`config.mk`:
```
export PLATFORM = asap7
export DESIGN_NAME = scandoubler_vid_sched
export DESIGN_NICKNAME = d
export VERILOG_FILES = /design/src/rtl/scandoubler_vid_sched.sv
export SDC_FILE = /design/constraint.sdc
export NUM_CORES = 1
export LEC_CHECK = 0
export BUFFER_PORTS_ARGS = -buffer_cell BUFx3_ASAP7_75t_R
export CAP_MARGIN = 10
export CORE_MARGIN = 1
export CORE_UTILIZATION = 55
export CORNER = BC
export CTS_BUF_LIST = BUFx8_ASAP7_75t_R
export CTS_CLUSTER_SIZE = 8
export DETAILED_ROUTE_END_ITERATION = 8
export PLACE_DENSITY = 0.74
export SLEW_MARGIN = 20
export SYNTH_ARGS = -nofsm -noshare
export SYNTH_HDL_FRONTEND = slang
export SYNTH_SLANG_ARGS = --single-unit
```
`constraint.sdc`:
```
# times in ps, capacitances in fF
create_clock -name clk_96 -period 910 [get_ports clk_96]
set_clock_uncertainty 15 [all_clocks]
set_input_delay 182 -clock clk_96 [delete_from_list [all_inputs] [get_ports clk_96]]
set_output_delay 182 -clock clk_96 [all_outputs]
set_load 0.5 [all_outputs]
```
`src/rtl/scandoubler_vid_sched.sv`:
```
// Video-side burst scheduler for the scandoubler SDRAM controller: input FIFO feeding
// 8-word write bursts, 8-word read prefetch into the output FIFO, triple-buffered frames.
module scandoubler_vid_sched #(
  parameter int LINE_WORDS = 640,
  parameter int BURST      = 8
) (
  input  logic        clk_96,
  input  logic        reset,
  input  logic        in_frame_start,
  input  logic        in_line_start,
  input  logic        in_valid,
  input  logic [15:0] in_d,
  output logic        vidin_req,
  output logic [1:0]  vidin_frame,
  output logic [10:0] vidin_row,
  output logic [10:0] vidin_col,
  output logic [15:0] vidin_d,
  input  logic        vidin_ack,
  input  logic        out_frame_start,
  input  logic        out_line_start,
  input  logic [10:0] out_row,
  input  logic        out_rd,
  output logic [15:0] out_q,
  output logic        out_empty,
  output logic        vidout_req,
  output logic [1:0]  vidout_frame,
  output logic [10:0] vidout_row,
  output logic [10:0] vidout_col,
  input  logic [15:0] vidout_q,
  input  logic        vidout_ack,
  output logic        in_overflow,
  output logic        out_underflow
);

  localparam int IN_DEPTH  = 16;
  localparam int OUT_DEPTH = 32;
  localparam int QUIET     = 24;

  typedef enum logic [1:0] {W_IDLE, W_REQ, W_BURST} wstate_t;
  typedef enum logic [1:0] {R_IDLE, R_REQ, R_BURST, R_FLUSH} rstate_t;

  // Lowest-numbered frame that is neither being written nor being displayed.
  function automatic logic [1:0] free_frame(input logic [1:0] a, input logic [1:0] b);
    if (a != 2'd0 && b != 2'd0)      return 2'd0;
    else if (a != 2'd1 && b != 2'd1) return 2'd1;
    else                             return 2'd2;
  endfunction

  wstate_t     wstate, wstate_nxt;
  rstate_t     rstate, rstate_nxt;

  logic [15:0] in_mem [IN_DEPTH];
  logic [3:0]  in_rptr, in_wptr;
  logic [4:0]  in_cnt;
  logic        in_push, in_pop;

  logic [15:0] out_mem [OUT_DEPTH];
  logic [4:0]  out_rptr, out_wptr;
  logic [5:0]  out_cnt;
  logic        out_push, out_pop;

  logic        line_pend, frame_pend, line_apply, frame_apply;
  logic        row_zero, wr_done;
  logic [2:0]  wcnt;
  logic [1:0]  last_done;

  logic [2:0]  rcnt;
  logic [4:0]  qcnt;
  logic [10:0] pend_row;
  logic        rd_accept, rd_done, flush_done, rd_room;
  logic [3:0]  rd_outstanding;

  // Line/frame starts only take effect between bursts so the burst address never moves.
  assign line_apply  = (in_line_start  | line_pend)  && (wstate != W_BURST);
  assign frame_apply = (in_frame_start | frame_pend) && (wstate != W_BURST);

  assign in_push = in_valid && (line_apply || in_cnt != 5'(IN_DEPTH));
  assign in_pop  = vidin_ack && (in_cnt != 5'd0) && !line_apply;
  assign vidin_d = (in_cnt != 5'd0) ? in_mem[in_rptr] : 16'd0;

  always_comb begin
    wstate_nxt = wstate;
    wr_done    = 1'b0;
    case (wstate)
      W_IDLE:  if (!line_apply && !frame_apply && in_cnt >= 5'(BURST) &&
                   vidin_col < 11'(LINE_WORDS))
                 wstate_nxt = W_REQ;
      W_REQ:   if (line_apply || frame_apply) wstate_nxt = W_IDLE;
               else if (vidin_ack)            wstate_nxt = W_BURST;
      W_BURST: if (vidin_ack && wcnt == 3'(BURST - 1)) begin
                 wstate_nxt = W_IDLE;
                 wr_done    = 1'b1;
               end
      default: wstate_nxt = W_IDLE;
    endcase
  end

  always_ff @(posedge clk_96) begin
    if (reset) begin
      wstate      <= W_IDLE;
      vidin_req   <= 1'b0;
      wcnt        <= 3'd0;
      line_pend   <= 1'b0;
      frame_pend  <= 1'b0;
      row_zero    <= 1'b1;
      vidin_row   <= 11'd0;
      vidin_col   <= 11'd0;
      vidin_frame <= 2'd0;
      last_done   <= 2'd2;
      in_overflow <= 1'b0;
      in_rptr     <= 4'd0;
      in_wptr     <= 4'd0;
      in_cnt      <= 5'd0;
    end else begin
      wstate     <= wstate_nxt;
      vidin_req  <= (wstate_nxt == W_REQ) || (wstate_nxt == W_BURST);
      line_pend  <= line_apply  ? 1'b0 : (line_pend  | in_line_start);
      frame_pend <= frame_apply ? 1'b0 : (frame_pend | in_frame_start);
      if (wstate != W_IDLE && vidin_ack && !line_apply && !frame_apply)
        wcnt <= wcnt + 3'd1;
      if (frame_apply) begin
        last_done   <= vidin_frame;
        vidin_frame <= free_frame(vidin_frame, vidout_frame);
      end
      if (line_apply) begin
        vidin_row <= (row_zero || frame_apply) ? 11'd0 : vidin_row + 11'd1;
        vidin_col <= 11'd0;
        row_zero  <= 1'b0;
      end else begin
        if (frame_apply) row_zero <= 1'b1;
        if (wr_done)     vidin_col <= vidin_col + 11'(BURST);
      end
      if ((in_valid && !line_apply && in_cnt == 5'(IN_DEPTH)) ||
          (vidin_ack && in_cnt == 5'd0))
        in_overflow <= 1'b1;
      if (line_apply) begin
        in_rptr <= 4'd0;
        in_wptr <= in_push ? 4'd1 : 4'd0;
        in_cnt  <= in_push ? 5'd1 : 5'd0;
      end else begin
        if (in_push) in_wptr <= in_wptr + 4'd1;
        if (in_pop)  in_rptr <= in_rptr + 4'd1;
        in_cnt <= in_cnt + 5'(in_push) - 5'(in_pop);
      end
    end
  end

  always_ff @(posedge clk_96) begin
    if (in_push) in_mem[line_apply ? 4'd0 : in_wptr] <= in_d;
  end

  // Read side: prefetch only while the burst in flight plus the FIFO still fits a burst.
  assign rd_accept      = ((rstate == R_REQ) || (rstate == R_BURST)) && !out_line_start;
  assign rd_outstanding = ((rstate == R_REQ) || (rstate == R_BURST)) ?
                          4'(BURST) - {1'b0, rcnt} : 4'd0;
  assign rd_room        = (7'(OUT_DEPTH) - {1'b0, out_cnt} - {3'b0, rd_outstanding})
                          >= 7'(BURST);

  assign out_pop   = out_rd && (out_cnt != 6'd0) && !flush_done;
  assign out_push  = rd_accept && vidout_ack && (out_cnt != 6'(OUT_DEPTH) || out_pop);
  assign out_empty = (out_cnt == 6'd0);
  assign out_q     = out_empty ? 16'd0 : out_mem[out_rptr];

  always_comb begin
    rstate_nxt = rstate;
    rd_done    = 1'b0;
    flush_done = 1'b0;
    if (out_line_start) begin
      rstate_nxt = R_FLUSH;
    end else begin
      case (rstate)
        R_IDLE:  if (vidout_col < 11'(LINE_WORDS) && rd_room) rstate_nxt = R_REQ;
        R_REQ:   if (vidout_ack) rstate_nxt = R_BURST;
        R_BURST: if (vidout_ack && rcnt == 3'(BURST - 1)) begin
                   rstate_nxt = R_IDLE;
                   rd_done    = 1'b1;
                 end
        R_FLUSH: if (!vidout_ack && qcnt == 5'(QUIET - 1)) begin
                   rstate_nxt = R_IDLE;
                   flush_done = 1'b1;
                 end
        default: rstate_nxt = R_IDLE;
      endcase
    end
  end

  always_ff @(posedge clk_96) begin
    if (reset) begin
      rstate        <= R_IDLE;
      vidout_req    <= 1'b0;
      rcnt          <= 3'd0;
      qcnt          <= 5'd0;
      pend_row      <= 11'd0;
      vidout_row    <= 11'd0;
      vidout_col    <= 11'd0;
      vidout_frame  <= 2'd2;
      out_underflow <= 1'b0;
      out_rptr      <= 5'd0;
      out_wptr      <= 5'd0;
      out_cnt       <= 6'd0;
    end else begin
      rstate     <= rstate_nxt;
      vidout_req <= (rstate_nxt == R_REQ) || (rstate_nxt == R_BURST);
      if (out_line_start)              rcnt <= 3'd0;
      else if (rd_accept && vidout_ack) rcnt <= rcnt + 3'd1;
      if (out_line_start || vidout_ack) qcnt <= 5'd0;
      else if (rstate == R_FLUSH)       qcnt <= qcnt + 5'd1;
      if (out_line_start) pend_row <= out_row;
      if (flush_done) begin
        vidout_row <= pend_row;
        vidout_col <= 11'd0;
      end else if (rd_done) begin
        vidout_col <= vidout_col + 11'(BURST);
      end
      if (out_frame_start) vidout_frame <= last_done;
      if (out_rd && out_cnt == 6'd0) out_underflow <= 1'b1;
      if (flush_done) begin
        out_rptr <= 5'd0;
        out_wptr <= 5'd0;
        out_cnt  <= 6'd0;
      end else begin
        if (out_push) out_wptr <= out_wptr + 5'd1;
        if (out_pop)  out_rptr <= out_rptr + 5'd1;
        out_cnt <= out_cnt + 6'(out_push) - 6'(out_pop);
      end
    end
  end

  always_ff @(posedge clk_96) begin
    if (out_push) out_mem[out_wptr] <= vidout_q;
  end

endmodule

```
`asap7_excerpts/config.mk`:
```
# Excerpt of asap7/config.mk
# A value set with ?= is a default, which the design's own settings replace.
export DONT_USE_CELLS          = *x1p*_ASAP7* *xp*_ASAP7*
export DONT_USE_CELLS          += SDF* ICG*
export MIN_ROUTING_LAYER       ?= M2
export MIN_CLK_ROUTING_LAYER   ?= M4
export MAX_ROUTING_LAYER       ?= M7
```
`asap7_excerpts/tech.lef`:
```
# Excerpt of asap7/lef/asap7_tech_1x_201209.lef
LAYER M2
  TYPE ROUTING ;
  DIRECTION HORIZONTAL ;
  WIDTH 0.018 ;
  PITCH 0.045 0.036 ;
END M2
LAYER M3
  TYPE ROUTING ;
  DIRECTION VERTICAL ;
  PITCH 0.036 ;
  WIDTH 0.018 ;
END M3
LAYER M4
  TYPE ROUTING ;
  DIRECTION HORIZONTAL ;
  PITCH 0.048 ;
  WIDTH 0.024 ;
END M4
LAYER M5
  TYPE ROUTING ;
  DIRECTION VERTICAL ;
  PITCH 0.048 ;
  WIDTH 0.024 ;
END M5
LAYER M6
  TYPE ROUTING ;
  DIRECTION HORIZONTAL ;
  PITCH 0.064 ;
  WIDTH 0.032 ;
END M6
LAYER M7
  TYPE ROUTING ;
  DIRECTION VERTICAL ;
  PITCH 0.064 ;
  WIDTH 0.032 ;
  TYPE ROUTING ;
  DIRECTION VERTICAL ;
END M7
# Excerpt of asap7/lef/asap7sc7p5t_28_R_1x_220121a.lef
SITE asap7sc7p5t
  CLASS CORE ;
  SIZE 0.054 BY 0.270 ;
END asap7sc7p5t
```
`asap7_excerpts/setRC.tcl`:
```
# Excerpt of asap7/setRC.tcl
# Resistance in kohm and capacitance in fF, per um of wire. Final timing uses extracted values instead.
set_layer_rc -layer M2 -resistance 4.62311E-02 -capacitance 1.84542E-01
set_layer_rc -layer M3 -resistance 3.63251E-02 -capacitance 1.53955E-01
set_layer_rc -layer M4 -resistance 2.03083E-02 -capacitance 1.89434E-01
set_layer_rc -layer M5 -resistance 1.93005E-02 -capacitance 1.71593E-01
set_layer_rc -layer M6 -resistance 1.18619E-02 -capacitance 1.76146E-01
set_layer_rc -layer M7 -resistance 1.25311E-02 -capacitance 1.47030E-01
set_wire_rc -signal -resistance 3.23151E-02 -capacitance 1.73323E-01
set_wire_rc -clock -resistance 5.13971E-02 -capacitance 1.44549E-01
```
`asap7_excerpts/cells.lib`:
```
/* An excerpt, not the whole library; the values are those that the flow read. It holds, for a
   selection of cell families, the type with the most instances after synthesis of the first run.
   Some cells of the worst setup path after layout of the first run are included. Some of that
   path's arcs have their delay table, with only the index points near the path's slews and loads.
   All files have the units and conditions of the first. Everything else is left out. */
/* asap7/lib/NLDM/asap7sc7p5t_INVBUF_RVT_FF_nldm_220122.lib.gz */
library (asap7sc7p5t_INVBUF_RVT_FF_nldm_211120) {
  delay_model : table_lookup;
  capacitive_load_unit (1,ff);
  leakage_power_unit : "1pW";
  time_unit : "1ps";
  voltage_unit : "1V";
  nom_temperature : 0;
  nom_voltage : 0.77;
  operating_conditions (PVT_0P77V_0C) {
    process : 1;
    temperature : 0;
    voltage : 0.77;
  }
  lu_table_template (delay_template_7x7_x1) {
    variable_1 : input_net_transition;
    variable_2 : total_output_net_capacitance;
  }
  cell (BUFx24_ASAP7_75t_R) {
    area : 0.4374;
    pin (Y) {
      direction : output;
      function : "A";
      timing () {
        related_pin : "A";
        timing_sense : positive_unate;
        timing_type : combinational;
        cell_fall (delay_template_7x7_x1) {
          index_1 ("40, 80");
          index_2 ("92.16, 184.32");
          values ( \
            "42.9291, 56.5393", \
            "51.9413, 65.6215" \
          );
        }
      }
    }
    pin (A) {
      direction : input;
      capacitance : 2.60735;
      rise_capacitance : 2.60735;
      fall_capacitance : 2.60404;
    }
  }
  cell (INVx1_ASAP7_75t_R) {
    area : 0.04374;
    leakage_power () {
      value : 32.6162;
    }
    pin (Y) {
      direction : output;
      function : "!A";
    }
    pin (A) {
      direction : input;
      capacitance : 0.683716;
      rise_capacitance : 0.683678;
      fall_capacitance : 0.683716;
    }
  }
}
/* asap7/lib/NLDM/asap7sc7p5t_OA_RVT_FF_nldm_211120.lib.gz */
library (asap7sc7p5t_OA_RVT_FF_nldm_211120) {
  lu_table_template (delay_template_7x7_x1) {
    variable_1 : input_net_transition;
    variable_2 : total_output_net_capacitance;
  }
  cell (OA211x2_ASAP7_75t_R) {
    area : 0.11664;
    pin (Y) {
      direction : output;
      function : "(A1 * B * C) + (A2 * B * C)";
      timing () {
        related_pin : "A2";
        timing_sense : positive_unate;
        timing_type : combinational;
        cell_fall (delay_template_7x7_x1) {
          index_1 ("160, 320");
          index_2 ("1.44, 2.88");
          values ( \
            "52.8442, 56.0481", \
            "70.808, 74.3536" \
          );
        }
      }
    }
    pin (A1) {
      direction : input;
      capacitance : 0.541166;
      rise_capacitance : 0.536639;
      fall_capacitance : 0.541166;
    }
    pin (A2) {
      direction : input;
      capacitance : 0.570419;
      rise_capacitance : 0.570067;
      fall_capacitance : 0.570419;
    }
    pin (B) {
      direction : input;
      capacitance : 0.437017;
      rise_capacitance : 0.437017;
      fall_capacitance : 0.430291;
    }
    pin (C) {
      direction : input;
      capacitance : 0.447261;
      rise_capacitance : 0.447261;
      fall_capacitance : 0.439142;
    }
  }
  cell (OA21x2_ASAP7_75t_R) {
    area : 0.10206;
    leakage_power () {
      value : 118.393;
    }
    pin (Y) {
      direction : output;
      function : "(A1 * B) + (A2 * B)";
    }
    pin (A1) {
      direction : input;
      capacitance : 0.618357;
      rise_capacitance : 0.61012;
      fall_capacitance : 0.618357;
    }
    pin (A2) {
      direction : input;
      capacitance : 0.64849;
      rise_capacitance : 0.64849;
      fall_capacitance : 0.648421;
    }
    pin (B) {
      direction : input;
      capacitance : 0.636321;
      rise_capacitance : 0.636321;
      fall_capacitance : 0.629252;
    }
  }
}
/* asap7/lib/NLDM/asap7sc7p5t_SIMPLE_RVT_FF_nldm_211120.lib.gz */
library (asap7sc7p5t_SIMPLE_RVT_FF_nldm_250407) {
  lu_table_template (delay_template_7x7) {
    variable_1 : input_net_transition;
    variable_2 : total_output_net_capacitance;
  }
  cell (AND3x1_ASAP7_75t_R) {
    area : 0.08748;
    pin (Y) {
      direction : output;
      function : "(A * B * C)";
      timing () {
        related_pin : "B";
        timing_sense : positive_unate;
        timing_type : combinational;
        cell_fall (delay_template_7x7) {
          index_1 ("5, 10, 20");
          index_2 ("0.72, 1.44");
          values ( \
            "10.8454, 12.7687", \
            "12.4947, 14.4225", \
            "15.1641, 17.1399" \
          );
        }
      }
    }
    pin (A) {
      direction : input;
      capacitance : 0.653322;
      rise_capacitance : 0.652422;
      fall_capacitance : 0.653322;
    }
    pin (B) {
      direction : input;
      capacitance : 0.612447;
      rise_capacitance : 0.612447;
      fall_capacitance : 0.601276;
    }
    pin (C) {
      direction : input;
      capacitance : 0.645417;
      rise_capacitance : 0.645417;
      fall_capacitance : 0.633478;
    }
  }
  cell (NAND2x1_ASAP7_75t_R) {
    area : 0.08748;
    cell_leakage_power : 73.0228;
    leakage_power () {
      value : 73.0228;
    }
    pin (Y) {
      direction : output;
      function : "(!A) + (!B)";
    }
    pin (A) {
      direction : input;
      capacitance : 1.07898;
      rise_capacitance : 1.07898;
      fall_capacitance : 1.04531;
    }
    pin (B) {
      direction : input;
      capacitance : 1.08055;
      rise_capacitance : 1.07894;
      fall_capacitance : 1.08055;
    }
  }
  cell (OR3x1_ASAP7_75t_R) {
    area : 0.08748;
    pin (Y) {
      direction : output;
      function : "(A) + (B) + (C)";
      timing () {
        related_pin : "C";
        timing_sense : positive_unate;
        timing_type : combinational;
        cell_fall (delay_template_7x7) {
          index_1 ("10, 20");
          index_2 ("0.72, 1.44, 2.88");
          values ( \
            "20.6325, 23.1986, 27.4568", \
            "22.3352, 24.8895, 29.1497" \
          );
        }
      }
    }
    pin (A) {
      direction : input;
      capacitance : 0.653695;
      rise_capacitance : 0.653695;
      fall_capacitance : 0.652467;
    }
    pin (B) {
      direction : input;
      capacitance : 0.613187;
      rise_capacitance : 0.60146;
      fall_capacitance : 0.613187;
    }
    pin (C) {
      direction : input;
      capacitance : 0.646268;
      rise_capacitance : 0.633163;
      fall_capacitance : 0.646268;
    }
  }
}
/* asap7/lib/NLDM/asap7sc7p5t_SEQ_RVT_FF_nldm_220123.lib */
library (asap7sc7p5t_SEQ_RVT_FF_nldm_220123) {
  lu_table_template (delay_template_7x7) {
    variable_1 : input_net_transition;
    variable_2 : total_output_net_capacitance;
  }
  cell (DFFHQNx1_ASAP7_75t_R) {
    area : 0.2916;
    leakage_power () {
      value : 150.698;
    }
    pin (QN) {
      direction : output;
      function : "IQN";
    }
    pin (CLK) {
      direction : input;
      capacitance : 0.52201;
      rise_capacitance : 0.517449;
      fall_capacitance : 0.52201;
    }
    pin (D) {
      direction : input;
      capacitance : 0.62135;
      rise_capacitance : 0.62135;
      fall_capacitance : 0.619256;
    }
    ff (IQN,IQNN) {
      clocked_on : "CLK";
      next_state : "!D";
    }
  }
  cell (DFFHQNx3_ASAP7_75t_R) {
    area : 0.32076;
    pin (QN) {
      direction : output;
      function : "IQN";
      timing () {
        related_pin : "CLK";
        timing_sense : non_unate;
        timing_type : rising_edge;
        cell_fall (delay_template_7x7) {
          index_1 ("5, 10");
          index_2 ("23.04, 46.08");
          values ( \
            "75.4784, 96.2935", \
            "77.0307, 97.8487" \
          );
        }
      }
    }
    pin (CLK) {
      direction : input;
      capacitance : 0.522174;
      rise_capacitance : 0.518012;
      fall_capacitance : 0.522174;
    }
    pin (D) {
      direction : input;
      capacitance : 0.621641;
      rise_capacitance : 0.621641;
      fall_capacitance : 0.619516;
    }
    ff (IQN,IQNN) {
      clocked_on : "CLK";
      next_state : "!D";
    }
  }
}
```
### Word level (Yosys, flattened, before mapping)

Memories as Yosys holds them, arrays and structs flattened. A register that Yosys moved wholly into a read port is not among the register bits.
Cells that the tools add are included.

| word-level totals | value |
|---|---|
| bits in read-only memories | 0 |
| flip-flop bits (word level) | 112 |
| logic and storage cells | 166 |
| memories kept | 2 |
| output and inout bits | 85 |
| memory bits (writable) | 768 |
| bits in latches | 0 |

Memories:

| memory | words | width | rd ports | clocked after Yosys merged registers in | write ports | RTL line | RTL |
|---|---|---|---|---|---|---|---|
| out_mem | 32 | 16 | 1 | 1 | 1 | 57 | `logic [15:0] out_mem [OUT_DEPTH];` |
| in_mem | 16 | 16 | 1 | 1 | 1 | 52 | `logic [15:0] in_mem [IN_DEPTH];` |

| cells by class | value |
|---|---|
| $lt $le $gt $ge | 4 |
| shift-type cells | 0 |
| $mul | 0 |
| equal/unequal tests | 18 |
| div/mod/pow operators | 0 |
| bitwise operators | 2 |
| muxes and demuxes | 41 |
| $add $sub $neg | 17 |
| reductions and logical operators | 56 |

Operators with widths:

| kind | number |
|---|---|
| 16-bit two-way mux | 2 |
| 1-bit logical AND | 26 |
| 4-bit two-way mux | 6 |
| 11-bit by 4-bit adder with 11-bit output (second input constant) | 2 |
| 11-bit by 10-bit less-than comparator with 1-bit output (second input constant) | 2 |
| 2-bit two-way mux | 11 |
| 1-bit two-way mux | 16 |
| 5-bit by 1-bit adder with 5-bit output (second input constant) | 3 |
| 5-bit two-way mux | 3 |
| 11-bit by 1-bit adder with 11-bit output (second input constant) | 1 |
| 11-bit two-way mux | 1 |
| 2-bit == test (second input constant) | 5 |
| 5-bit == test (second input constant) | 2 |
| 2-bit nonzero test | 5 |
| 2-bit OR reduction | 5 |
| 1-bit logical OR | 9 |
| 4-bit by 1-bit adder with 4-bit output (second input constant) | 2 |
| 2-bit by 1-bit == test with 1-bit output (second input constant) | 4 |
| 2-bit case mux with 4 select lines | 1 |
| 7-bit by 4-bit >= comparator with 1-bit output (second input constant) | 1 |
| 6-bit by 6-bit subtractor with 7-bit output (first input constant) | 1 |
| 7-bit by 4-bit subtractor with 7-bit output | 1 |
| 3-bit by 1-bit adder with 3-bit output (second input constant) | 2 |
| 6-bit by 1-bit adder with 6-bit output | 1 |
| 18 further kinds | 26 |

### Logic depth before layout (Yosys ltp)

Gate-level depths: netlist of the first run.

| depth | value |
|---|---|
| word-level depth | 11 |
| depth in mapped cells | 13 |
| gate-level depth less buffers | 11 |

### Worst setup path after synthesis of the first run

Ideal clock, no wire load.

| timing | value |
|---|---|
| path type | input to register |
| from | in in_line_start |
| to | reg in_cnt[4] |
| stages on the path | 11 |
| buffers on the path | 0 |
| arrival | 392.2 ps |
| data required time | 880.0 ps |
| setup slack | 487.8 ps |
| path through | INVx1 AO22x1 AND3x1 XNOR2x2 NOR2x1 FAx1 OR4x1 INVx1 AO21x1 XNOR2x2 AND2x2 |

| on the way | value |
|---|---|
| cells in the longest elaborated chain, start to end | 7 |
| elaborated cells on any way between the ends | 9 |
| classes of those cells | add/sub (2); mux (1); bitwise (1); reduce/logical (5) |

RTL lines:

| element | RTL line | RTL |
|---|---|---|
| from (decl) | 10 | `input logic in_line_start,` |
| 1-bit OR (*) | 74 | `assign line_apply = (in_line_start \| line_pend) && (wstate != W_BURST);` |
| 1-bit logical AND (*) | 74 |  |
| 1-bit logical OR | 77 | `assign in_push = in_valid && (line_apply \|\| in_cnt != 5'(IN_DEPTH));` |
| 1-bit logical AND | 77 |  |
| 5-bit by 1-bit adder with 5-bit output | 143 | `in_cnt <= in_cnt + 5'(in_push) - 5'(in_pop);` |
| 5-bit by 1-bit subtractor with 5-bit output | 143 |  |
| 5-bit two-way mux (*) | 136 | `if (line_apply) begin` |
| to (signal assigned) | 139 | `in_cnt <= in_push ? 5'd1 : 5'd0;` |
| to (signal assigned) | 143 |  |
| to (decl) | 54 | `logic [4:0] in_cnt;` |

Every way passes the cells marked *; elsewhere a longest branch is shown, timed or not.
A chain may end at the register's enable or synchronous reset.

### The excerpt's cells in the synthesized netlist of the first run

Instances and area:

| library cell | number | area of all instances (um2) |
|---|---|---|
| NAND2x1 | 1043 | 91.242 |
| DFFHQNx1 | 883 | 257.483 |
| OA21x2 | 668 | 68.176 |
| INVx1 | 485 | 21.214 |
| OA211x2 | 418 | 48.756 |
| OR3x1 | 252 | 22.045 |
| AND3x1 | 175 | 15.309 |
| other types (33) | 949 | 83.500 |
| total | 4873 | 607.724 |

### Worst setup path after layout of the first run, arc by arc

Loads are pin plus wire capacitance. Wire resistance can move a delay away from a plain table lookup.

| launch | value |
|---|---|
| path type | register to output |
| launch clock arrival | 75.2 ps |

Arc by arc:

| library cell | arc | edge in and out | input wire delay (ps) | input transition (ps) | load (fF) | cell delay (ps) |
|---|---|---|---|---|---|---|
| DFFHQNx3 | CLK to QN | rise to fall | 0.0 | 9.9 | 43.51 | 91.0 |
| BUFx16f | A to Y | fall to fall | 8.8 | 102.4 | 42.00 | 36.6 |
| BUFx24 | A to Y | fall to fall | 20.3 | 67.9 | 120.65 | 37.3 |
| OA211x2 | A2 to Y | fall to fall | 65.2 | 207.3 | 0.80 | 56.7 |
| OR3x1 | C to Y | fall to fall | 0.1 | 13.9 | 0.77 | 21.4 |
| AND3x1 | B to Y | fall to fall | 0.1 | 12.5 | 1.21 | 14.4 |
| OR3x1 | C to Y | fall to fall | 0.2 | 10.8 | 2.25 | 25.5 |
| AND3x1 | C to Y | fall to fall | 0.6 | 18.7 | 2.79 | 20.7 |
| BUFx3 | A to Y | fall to fall | 0.5 | 18.2 | 0.73 | 15.5 |

| at the end point | value |
|---|---|
| arrival | 490.1 ps |
| data required time | 713.0 ps |
| setup slack | 222.9 ps |

==> qor.txt, run 1 <==
DP HPWL = 7080 um
Post-Syn Area per Cell = 0.125 um2
DR iter-0 viols = 1040
Root Driver = BUFx8
Max Fclk = 1460 MHz
Vias in the first global route = 35695
Complex-gate fraction of the synthesized area = 0.227
Slowest stage delay, CP = 91 ps
Share of cells above drive strength 1 = 0.316
Cell taking the most area after synthesis = DFFHQNx1
Least-Margin Pin Slew = 262 ps
Placer Congestion = 0.558
Total number of vias = 40794
Postcts setup bufs = 0
Worst path slowest cell = DFFHQNx3
Via density per instance = 8.02
Crit start category = flop
Crit-path cells = BUFx16f, BUFx24, OA211x2, OR3x1, AND3x1, OR3x1, AND3x1, BUFx3
Largest net degree at the start of global routing = 126
Worst-case reg-to-reg path depth = 7
Diode count = 0
Die X = 35.2 um
Final Hold Fails = 0
Max VDD drop = 2.28 mV
First-pass GRT wire length = 18900 um
Top cell type's share of synthesized area = 0.424
Total CTS buffers = 120
WP data arrival = 490 ps
Post-synthesis sequential area ratio = 0.424
Rows = 122
Main synth FF type = DFFHQNx1
Fillers = 5739
Ports = 138
Largest family of logic cells by synthesized area = simple AND/OR/NAND/NOR gates
Synth async-reset ratio = 0
RSZ-0062 raised after global routing = no
Number of max-cap violations = 0
Grt ovf = 0
Adder-Cell Fraction of Synth Area = 0.000888
Cts hold-fix bufs = 0
Yosys warning count = 1
Initial Utilization = 0.556
Fin Hold WS = 26.1 ps
Post-Syn Instances = 4873
Hold WC Path Type = reg2reg
CTS tree = built
Core box area = 1090 um2
Residual DRC = 0
Drt total wl = 12400 um
Final min period = 687 ps
Synth Register Bits = 883
Final TNS setup = 0 ps
Die area = 1240 um2
Slew headroom = 0.182
Synth cell types = 40
Die height = 35.2 um
Top cells by area, synth = DFFHQNx1 (42%), NAND2x1 (15%), OA21x2 (11%)
Final nets = 4806
Placed cell areas = 601 um2
Worst hold path cell count = 1
Leak = 434 nW
Layout area overhead = 2.85%
Worst setup EP type = primary output
Worst EP required = 713 ps
Status = finished clean
WS Path Type = reg2out
Final period util = 0.755
Xor and xnor area share after synthesis = 0.00976
DR pass1 iterations = 4
ANT nets after route = 0
GR Util All Layers = 0.117
Clk sink count = 883
Worst skew pair latency = 77 ps
Final setup viols = 0
Worst Path Max Fanout = 125
PortBufs = 131
Pwr Density = 6310 nW/um2
Final instance area = 625 um2
Post-Syn Area = 608 um2
Slew Limit Fails = 0
Simple-gate share of the synthesized area = 0.253
Clk slew on worst S/H paths = 10 ps
Drt wl/cell = 2.44 um
H-tree depth = 3
CTS Buffer Depth = 3
Design Power = 3.95 mW
PostCTS Resize Cnt = 0
[logic make-up (layout without fill, tap and decap cells)]
family / Yosys count / in the layout
AO/OA/AOI/OAI: 1311 / 1311
XOR/XNOR: 37 / 37
adder cells (fa/ha/maj): 3 / 3
buffers and inverters: 900 / 804
flip-flops: 883 / 883
other: 1 / 6
AND/OR/NAND/NOR: 1738 / 1738
[per-layer routing]
metal | GRT usage | vias to the layer above | routed length, um
M7 | 0 | - | 0
M6 | 0 | 0 | 2
M5 | 0.0266 | 2 | 370
M4 | 0.0214 | 310 | 1170
M3 | 0.227 | 2153 | 5740
M2 | 0.298 | 22541 | 5110
M1 | - | 15788 | -
[final cells by class]
| cell class | count | area (um2) | share of cell area |
|---|---|---|---|
| multi-input combinational | 3089 | 298 | 0.477 |
| sequential | 883 | 258 | 0.412 |
| clock buffer | 123 | 21.5 | 0.0344 |
| timing repair buffer | 166 | 15.4 | 0.0246 |
| tap | 306 | 8.92 | 0.0143 |
| tie | 6 | 0.262 | 0.000420 |
| inverter | 485 | 21.2 | 0.0340 |
| clock inverter | 30 | 2.00 | 0.00320 |
[path summary, 6_finish.rpt]
check                        start                  endpoint  slack [ps]
min reg2reg  frame_pend$_SDFF_PP0_     frame_pend$_SDFF_PP0_          26
max reg2reg   rstate[1]$_SDFF_PP0_  out_mem[7][15]$_DFFE_PP_         420
min          frame_pend$_SDFF_PP0_     frame_pend$_SDFF_PP0_          26
max                           flop                  out_q[8]         223
[through the flow]
step	worst slack, ps	instances	util
floorplan	488	4878	-
global placement	352	4934	0.550
detailed placement	348	4934	0.550
CTS	268	5087	0.571
global route	227	5088	0.571
finish	223	5088	0.571
[placed cells by master, fill, tap and decap left out, types with 3 or more instances in the layout]
cell      Yosys  final
NAND2x1    1043   1043
DFFHQNx1    883    879
OA21x2      668    668
INVx1       485    508
OA211x2     418    418
OR3x1       252    252
AO21x1      191    191
AND3x1      175    175
BUFx3        27    159
NOR2x1      141    141
BUFx8         0    123
AND2x2       41     41
XNOR2x2      31     31
OR4x1        24     24
OR2x2        21     21
OAI21x1      15     15
OR3x2        11     11
OR5x1         8      8
OR4x2         7      7
XOR2x2        6      6
TIELOx1       1      6
AND4x1        5      5
AOI21x1       5      5
BUFx6f        3      5
AND5x1        3      3
INVx2         0      3
NOR3x1        3      3
[synth_stat cells, types with 3 or more instances]
cell,instances
NAND2x1,1043
DFFHQNx1,883
OA21x2,668
INVx1,485
OA211x2,418
BUFx2,385
OR3x1,252
AO21x1,191
AND3x1,175
NOR2x1,141
AND2x2,41
XNOR2x2,31
BUFx3,27
OR4x1,24
OR2x2,21
OAI21x1,15
OR3x2,11
OR5x1,8
OR4x2,7
XOR2x2,6
AND4x1,5
AOI21x1,5
AND5x1,3
BUFx6f,3
NOR3x1,3
[where the power goes]
| group | switching, mW | internal, mW |
|---|---|---|
| clock | 0.520 | 0.617 |
| combinational | 0.475 | 0.643 |
| sequential | 0.0828 | 1.61 |
[sequential cells by signal, summed over array words and instances (netlist names), 3 cells and up, named ones only]
signal	flops
wcnt	3
out_wptr	5
in_mem	256
out_cnt	6
vidout_col	8
in_rptr	4
vidin_col	8
qcnt	5
out_rptr	5
vidin_row	11
in_cnt	5
pend_row	11
in_wptr	4
rcnt	3
out_mem	512
vidout_row	11
[critical path, delay by kind of cell, from the launching register on]
family	cells	cell delay [ps]
compound gates	1	57
buf+inv	3	89
flops	1	91
simple gates	4	82
No activity file was read; power rests on OpenSTA's default activity.
==> run 2, diff against run 1 <==
PLACE_DENSITY = 0.77   (was 0.74)
clock period = 590 ps   (was 910 ps; I/O delays follow)
==> run 2 against run 1 <==
Net effect: critical endpoint is now out_q[5]; count of clock-buffer cells in the layout shrank 1; flip-flop and latch count is the same; register-to-register slack lost 250 ps.
==> qor.txt, run 2 (same netlist as run 1, synthesis figures left out) <==
Cts hold-fix bufs = 0 (unchanged)
Leading cell type in the layout, fill and taps excluded = NAND2x1
Max VDD drop = 3.58 mV (+57%)
CTS Buffer Depth = 3 (unchanged)
Design Power = 6.06 mW (+54%)
Reg2Reg Launch Point = wstate[1]$_SDFF_PP0_
DR pass1 iterations = 6 (+2)
Rows = 122 (unchanged)
DR iter-0 viols = 929 (-11%)
Core box area = 1090 um2 (unchanged)
Slowest stage delay, CP = 98 ps (+7 ps)
Final min period = 530 ps
PostCTS Resize Cnt = 0 (unchanged)
Final TNS setup = 0 ps (unchanged)
Grt ovf = 0 (unchanged)
Placed cells = 4951 (+0.34%)
Placer Congestion = 0.561 (+0.57%)
Worst R2R End = in_mem[12][6]$_DFFE_PP_
Crit start category = flop
CTS tree = built
R2R setup slack = 171 ps (-249 ps)
Top Registers = out_mem x512, in_mem x256
Ports = 138 (unchanged)
First-pass GRT wire length = 18300 um (-3.0%)
ANT nets after route = 0 (unchanged)
Final nets = 4822 (+0.33%)
Root Driver = BUFx8
Postcts setup bufs = 0 (unchanged)
Pwr Density = 9680 nW/um2 (+53%)
Slew Limit Fails = 0 (unchanged)
DP HPWL = 7080 um (about the same)
Total CTS buffers = 120 (unchanged)
Final period util = 0.899
Final Hold Fails = 0 (unchanged)
Commonest non-fill, non-tap cells in the layout = NAND2x1 (1043), DFFHQNx1 (879), OA21x2 (668)
Initial Utilization = 0.556 (unchanged)
Max Fclk = 1890 MHz
Final setup viols = 0 (unchanged)
Crit-path cells = BUFx6f, OA211x2, OR3x1, AND3x1, OR3x1, AND3x1, BUFx3
Worst hold path cell count = 1 (unchanged)
Hold endpoint = frame_pend$_SDFF_PP0_
Least-Margin Pin Slew = 249 ps (-12.8 ps)
Die area = 1240 um2 (unchanged)
Worst-case reg-to-reg path depth = 7 (unchanged)
Die height = 35.2 um (unchanged)
Via density per instance = 7.92 (-1.2%)
GR Util All Layers = 0.113 (-0.00406)
Clk sink count = 883 (unchanged)
Largest net degree at the start of global routing = 129 (+2.4%)
Share of cells above drive strength 1 = 0.317 (+0.00153)
H-tree depth = 3 (unchanged)
Status = finished clean
Final Core Density = 0.572 (+0.00111)
Final Worst Setup Slack = 59.9 ps (-163 ps)
Max reg flops = 512 (unchanged)
Worst skew pair latency = 76 ps (about the same)
Final instance area = 626 um2 (+0.19%)
Worst setup EP type = primary output
Min-delay src = frame_pend$_SDFF_PP0_
Vias in the first global route = 35800 (+0.29%)
Worst Path Max Fanout = 52 (-58%)
Leak = 435 nW (+0.27%)
Worst path slowest cell = DFFHQNx3
PortBufs = 131 (unchanged)
Total number of vias = 40470 (-0.79%)
Place WS = 110 ps (-238 ps)
Worst EP required = 457 ps (-256 ps)
Drt wl/cell = 2.34 um (-4.1%)
RSZ-0062 raised after global routing = no
Number of max-cap violations = 0 (unchanged)
Residual DRC = 0 (unchanged)
Reg with most FFs = out_mem
Clk slew on worst S/H paths = 11 ps (about the same)
Diode count = 0 (unchanged)
Fin Hold WS = 25.9 ps (-0.160 ps)
WS Path Type = reg2out
Slew headroom = 0.222 (+0.0400)
Placed cell areas = 603 um2 (+0.25%)
Die X = 35.2 um (unchanged)
Hold WC Path Type = reg2reg
Layout Cells excl Fill = 5109 (+0.41%)
WP data arrival = 397 ps (-93 ps)
Drt total wl = 11900 um (-3.8%)
Fillers = 5588 (-2.6%)
Layout area overhead = 3.05%
-- run 2: routing by layer --
| layer | global-route usage | vias to the layer above | routed length, um |
|---|---|---|---|
| M1 | - | 15825 | - |
| M2 | 0.285 | 22207 | 4840 |
| M3 | 0.225 | 2134 | 5610 |
| M4 | 0.0216 | 302 | 1200 |
| M5 | 0.0202 | 2 | 288 |
| M6 | 0 | 0 | 1 |
| M7 | 0 | - | 0 |
-- run 2: cell type report --
class                           instances  area, um2  area share
Inverter                              485       21.2      0.0339
Multi-Input combinational cell       3089        298       0.476
Clock inverter                         36       2.22     0.00354
Tie cell                                6      0.262    0.000419
Clock buffer                          122       21.3      0.0341
Tap cell                              306       8.92      0.0142
Sequential cell                       883        258       0.411
Timing Repair Buffer                  182       16.6      0.0264
-- run 2: how the worst max path moves through the flow --
| stage | depth (start not counted) | start | to | slack (ps) |
|---|---|---|---|---|
| after detailed placement | 8 | in_line_start | in_mem[12][5]$_DFFE_PP_ | 110 |
| after CTS | 7 | flop | out_q[5] | 74 |
| final | 7 | flop | out_q[5] | 60 |
| after global routing | 7 | flop | out_q[5] | 48 |
| after floorplan | 11 | in_line_start | in_cnt[4]$_SDFF_PP0_ | 232 |
| after global placement | 8 | in_line_start | in_mem[12][0]$_DFFE_PP_ | 114 |
-- run 2: critical path: cells and delay by family (launching register included) --
family | cells | cell delay, ps
and+or+nand+nor | 4 | 81
buffers and inverters | 2 | 57
DFF | 1 | 98
AOI/OAI and AO/OA | 1 | 40
-- run 2: where the power goes --
| group | total, mW | internal (mW) | switching, mW |
|---|---|---|---|
| clock network | 1.75 | 0.947 | 0.802 |
| registers | 2.61 | 2.48 | 0.130 |
| logic | 1.70 | 0.996 | 0.708 |
==> run 3, diff against run 2 <==
PLACE_DENSITY = 0.74   (was 0.77)
clock period = 625 ps   (was 590 ps; I/O delays follow)
==> run 3 against run 2 <==
Net effect: clock power is 6% lower; first-iteration DRC count is 2.8% higher; global-route usage is 0.16 points higher; routed wire length is 1.3% higher; register-to-register slack better by 23 ps; cell count is 0.18% lower; setup slack better by 19 ps; count of clock-buffer cells in the layout is 1 lower; flip-flop and latch count stayed put; combinational power is 4% lower; hold slack hardly changed; sequential share of layout area is 0.063 points higher.
==> qor.txt, run 3 (same netlist as run 1, synthesis figures left out) <==
Number of max-cap violations = 0 (unchanged)
Final min period = 546 ps
DR iter-0 viols = 955 (+2.8%)
GR Util All Layers = 0.115 (+0.00158)
GR peak layer = M2
Max reg flops = 512 (unchanged)
Grt ovf = 0 (unchanged)
Final instance area = 625 um2 (-0.15%)
Final period util = 0.873
Status = finished clean
Min-delay src = frame_pend$_SDFF_PP0_
WS Path Type = reg2out
Layout area overhead = 2.89%
Placed cells = 4947 (-0.081%)
Drt total wl = 12100 um (+1.3%)
Slew Limit Fails = 0 (unchanged)
Residual DRC = 0 (unchanged)
Rows = 122 (unchanged)
Placer Congestion = 0.554 (-1.2%)
Least-Margin Pin Slew = 232 ps (-16.6 ps)
Cts hold-fix bufs = 0 (unchanged)
Slowest stage delay, CP = 86 ps (-12 ps)
M3 Track Usage GR = 0.232 (+0.00682)
Final nets = 4818 (-0.083%)
Placed cell areas = 602 um2 (about the same)
Hold WC Path Type = reg2reg
Pwr Density = 9160 nW/um2 (-5.4%)
Share of cells above drive strength 1 = 0.317 (-0.000447)
Total number of vias = 40308 (-0.40%)
Ports = 138 (unchanged)
Initial Utilization = 0.556 (unchanged)
Die area = 1240 um2 (unchanged)
PortBufs = 131 (unchanged)
Place WS = 152 ps (+42.3 ps)
Cell family with most CP delay = flip-flops
Slew headroom = 0.274 (+0.0519)
GRT M4 Usage = 0.0216 (unchanged)
Total CTS buffers = 120 (unchanged)
Worst setup EP type = primary output
Die X = 35.2 um (unchanged)
Diode count = 0 (unchanged)
Vias in the first global route = 35543 (-0.72%)
CTS tree = built
Root Driver = BUFx8
Leak = 434 nW (-0.14%)
ANT nets after route = 0 (unchanged)
DR pass1 iterations = 5 (-1)
RSZ-0062 raised after global routing = no
Leading cell type in the layout, fill and taps excluded = NAND2x1
Worst EP required = 485 ps (+28 ps)
Crit start category = flop
CTS Buffer Depth = 3 (unchanged)
PostCTS Resize Cnt = 0 (unchanged)
Max VDD drop = 2.94 mV (-18%)
Die height = 35.2 um (unchanged)
Design Power = 5.73 mW (-5.5%)
Reg with most FFs = out_mem
Max Fclk = 1830 MHz
Worst skew pair latency = 76 ps (about the same)
Worst path slowest cell = DFFHQNx3
Worst Path Max Fanout = 76 (+46%)
Commonest non-fill, non-tap cells in the layout = NAND2x1 (1043), DFFHQNx1 (879), OA21x2 (668)
Reg2Reg Launch Point = rstate[1]$_SDFF_PP0_
Final Hold Fails = 0 (unchanged)
DP HPWL = 7160 um (+1.2%)
First-pass GRT wire length = 18500 um (+1.3%)
Via density per instance = 7.90 (-0.22%)
Final TNS setup = 0 ps (unchanged)
Crit-path cells = BUFx6f, OA211x2, OR3x1, AND3x1, OR3x1, AND3x1, BUFx3
Drt wl/cell = 2.37 um (+1.5%)
CP bufs+invs = 2 (unchanged)
H-tree depth = 3 (unchanged)
Clk slew on worst S/H paths = 10 ps (about the same)
Layout Cells excl Fill = 5100 (-0.18%)
Core box area = 1090 um2 (unchanged)
Largest net degree at the start of global routing = 129 (unchanged)
Postcts setup bufs = 0 (unchanged)
Final Worst Setup Slack = 79.1 ps (+19.3 ps)
WP data arrival = 406 ps (+9 ps)
Final setup viols = 0 (unchanged)
M2 Use GR = 0.284 (-0.000970)
Clk sink count = 883 (unchanged)
Top Registers = out_mem x512, in_mem x256
## run 3: worst paths after layout
kind,to,slack [ps],depth (start not counted)
worst max-delay path,out_q[1],79,7
worst min-delay path,frame_pend$_SDFF_PP0_,26,1
worst max register to register,out_mem[7][9]$_DFFE_PP_,194,9
worst min register to register,frame_pend$_SDFF_PP0_,26,1
## run 3: stage by stage
stage                util  hold WS (ps)
global route        0.572          28.3
finish              0.572          25.9
detailed placement  0.551          26.2
global placement    0.551          25.1
CTS                 0.572          26.5
floorplan               -          24.3
## run 3: power breakdown
| group | total [mW] | switching (mW) | internal [mW] | leakage [nW] |
|---|---|---|---|---|
| logic | 1.63 | 0.691 | 0.942 | 296 |
| registers | 2.46 | 0.118 | 2.34 | 119 |
| clock network | 1.64 | 0.752 | 0.883 | 19.1 |
## run 3: cell type report
| cell class | count | area, um2 |
|---|---|---|
| Fill cell | 5715 | 469 |
| Timing Repair Buffer | 178 | 16.2 |
| Inverter | 485 | 21.2 |
| Clock buffer | 121 | 21.2 |
| Tap cell | 306 | 8.92 |
| Clock inverter | 32 | 1.78 |
| Multi-Input combinational cell | 3089 | 298 |
| Tie cell | 6 | 0.262 |
| Sequential cell | 883 | 258 |
## run 3: per-layer routing
metal	share of wire	up-vias	routed length (um)
M1	-	15813	-
M2	0.40	22197	4900
M3	0.48	1999	5780
M4	0.090	297	1090
M5	0.026	2	317
M6	0.00017	0	2
M7	0	-	0
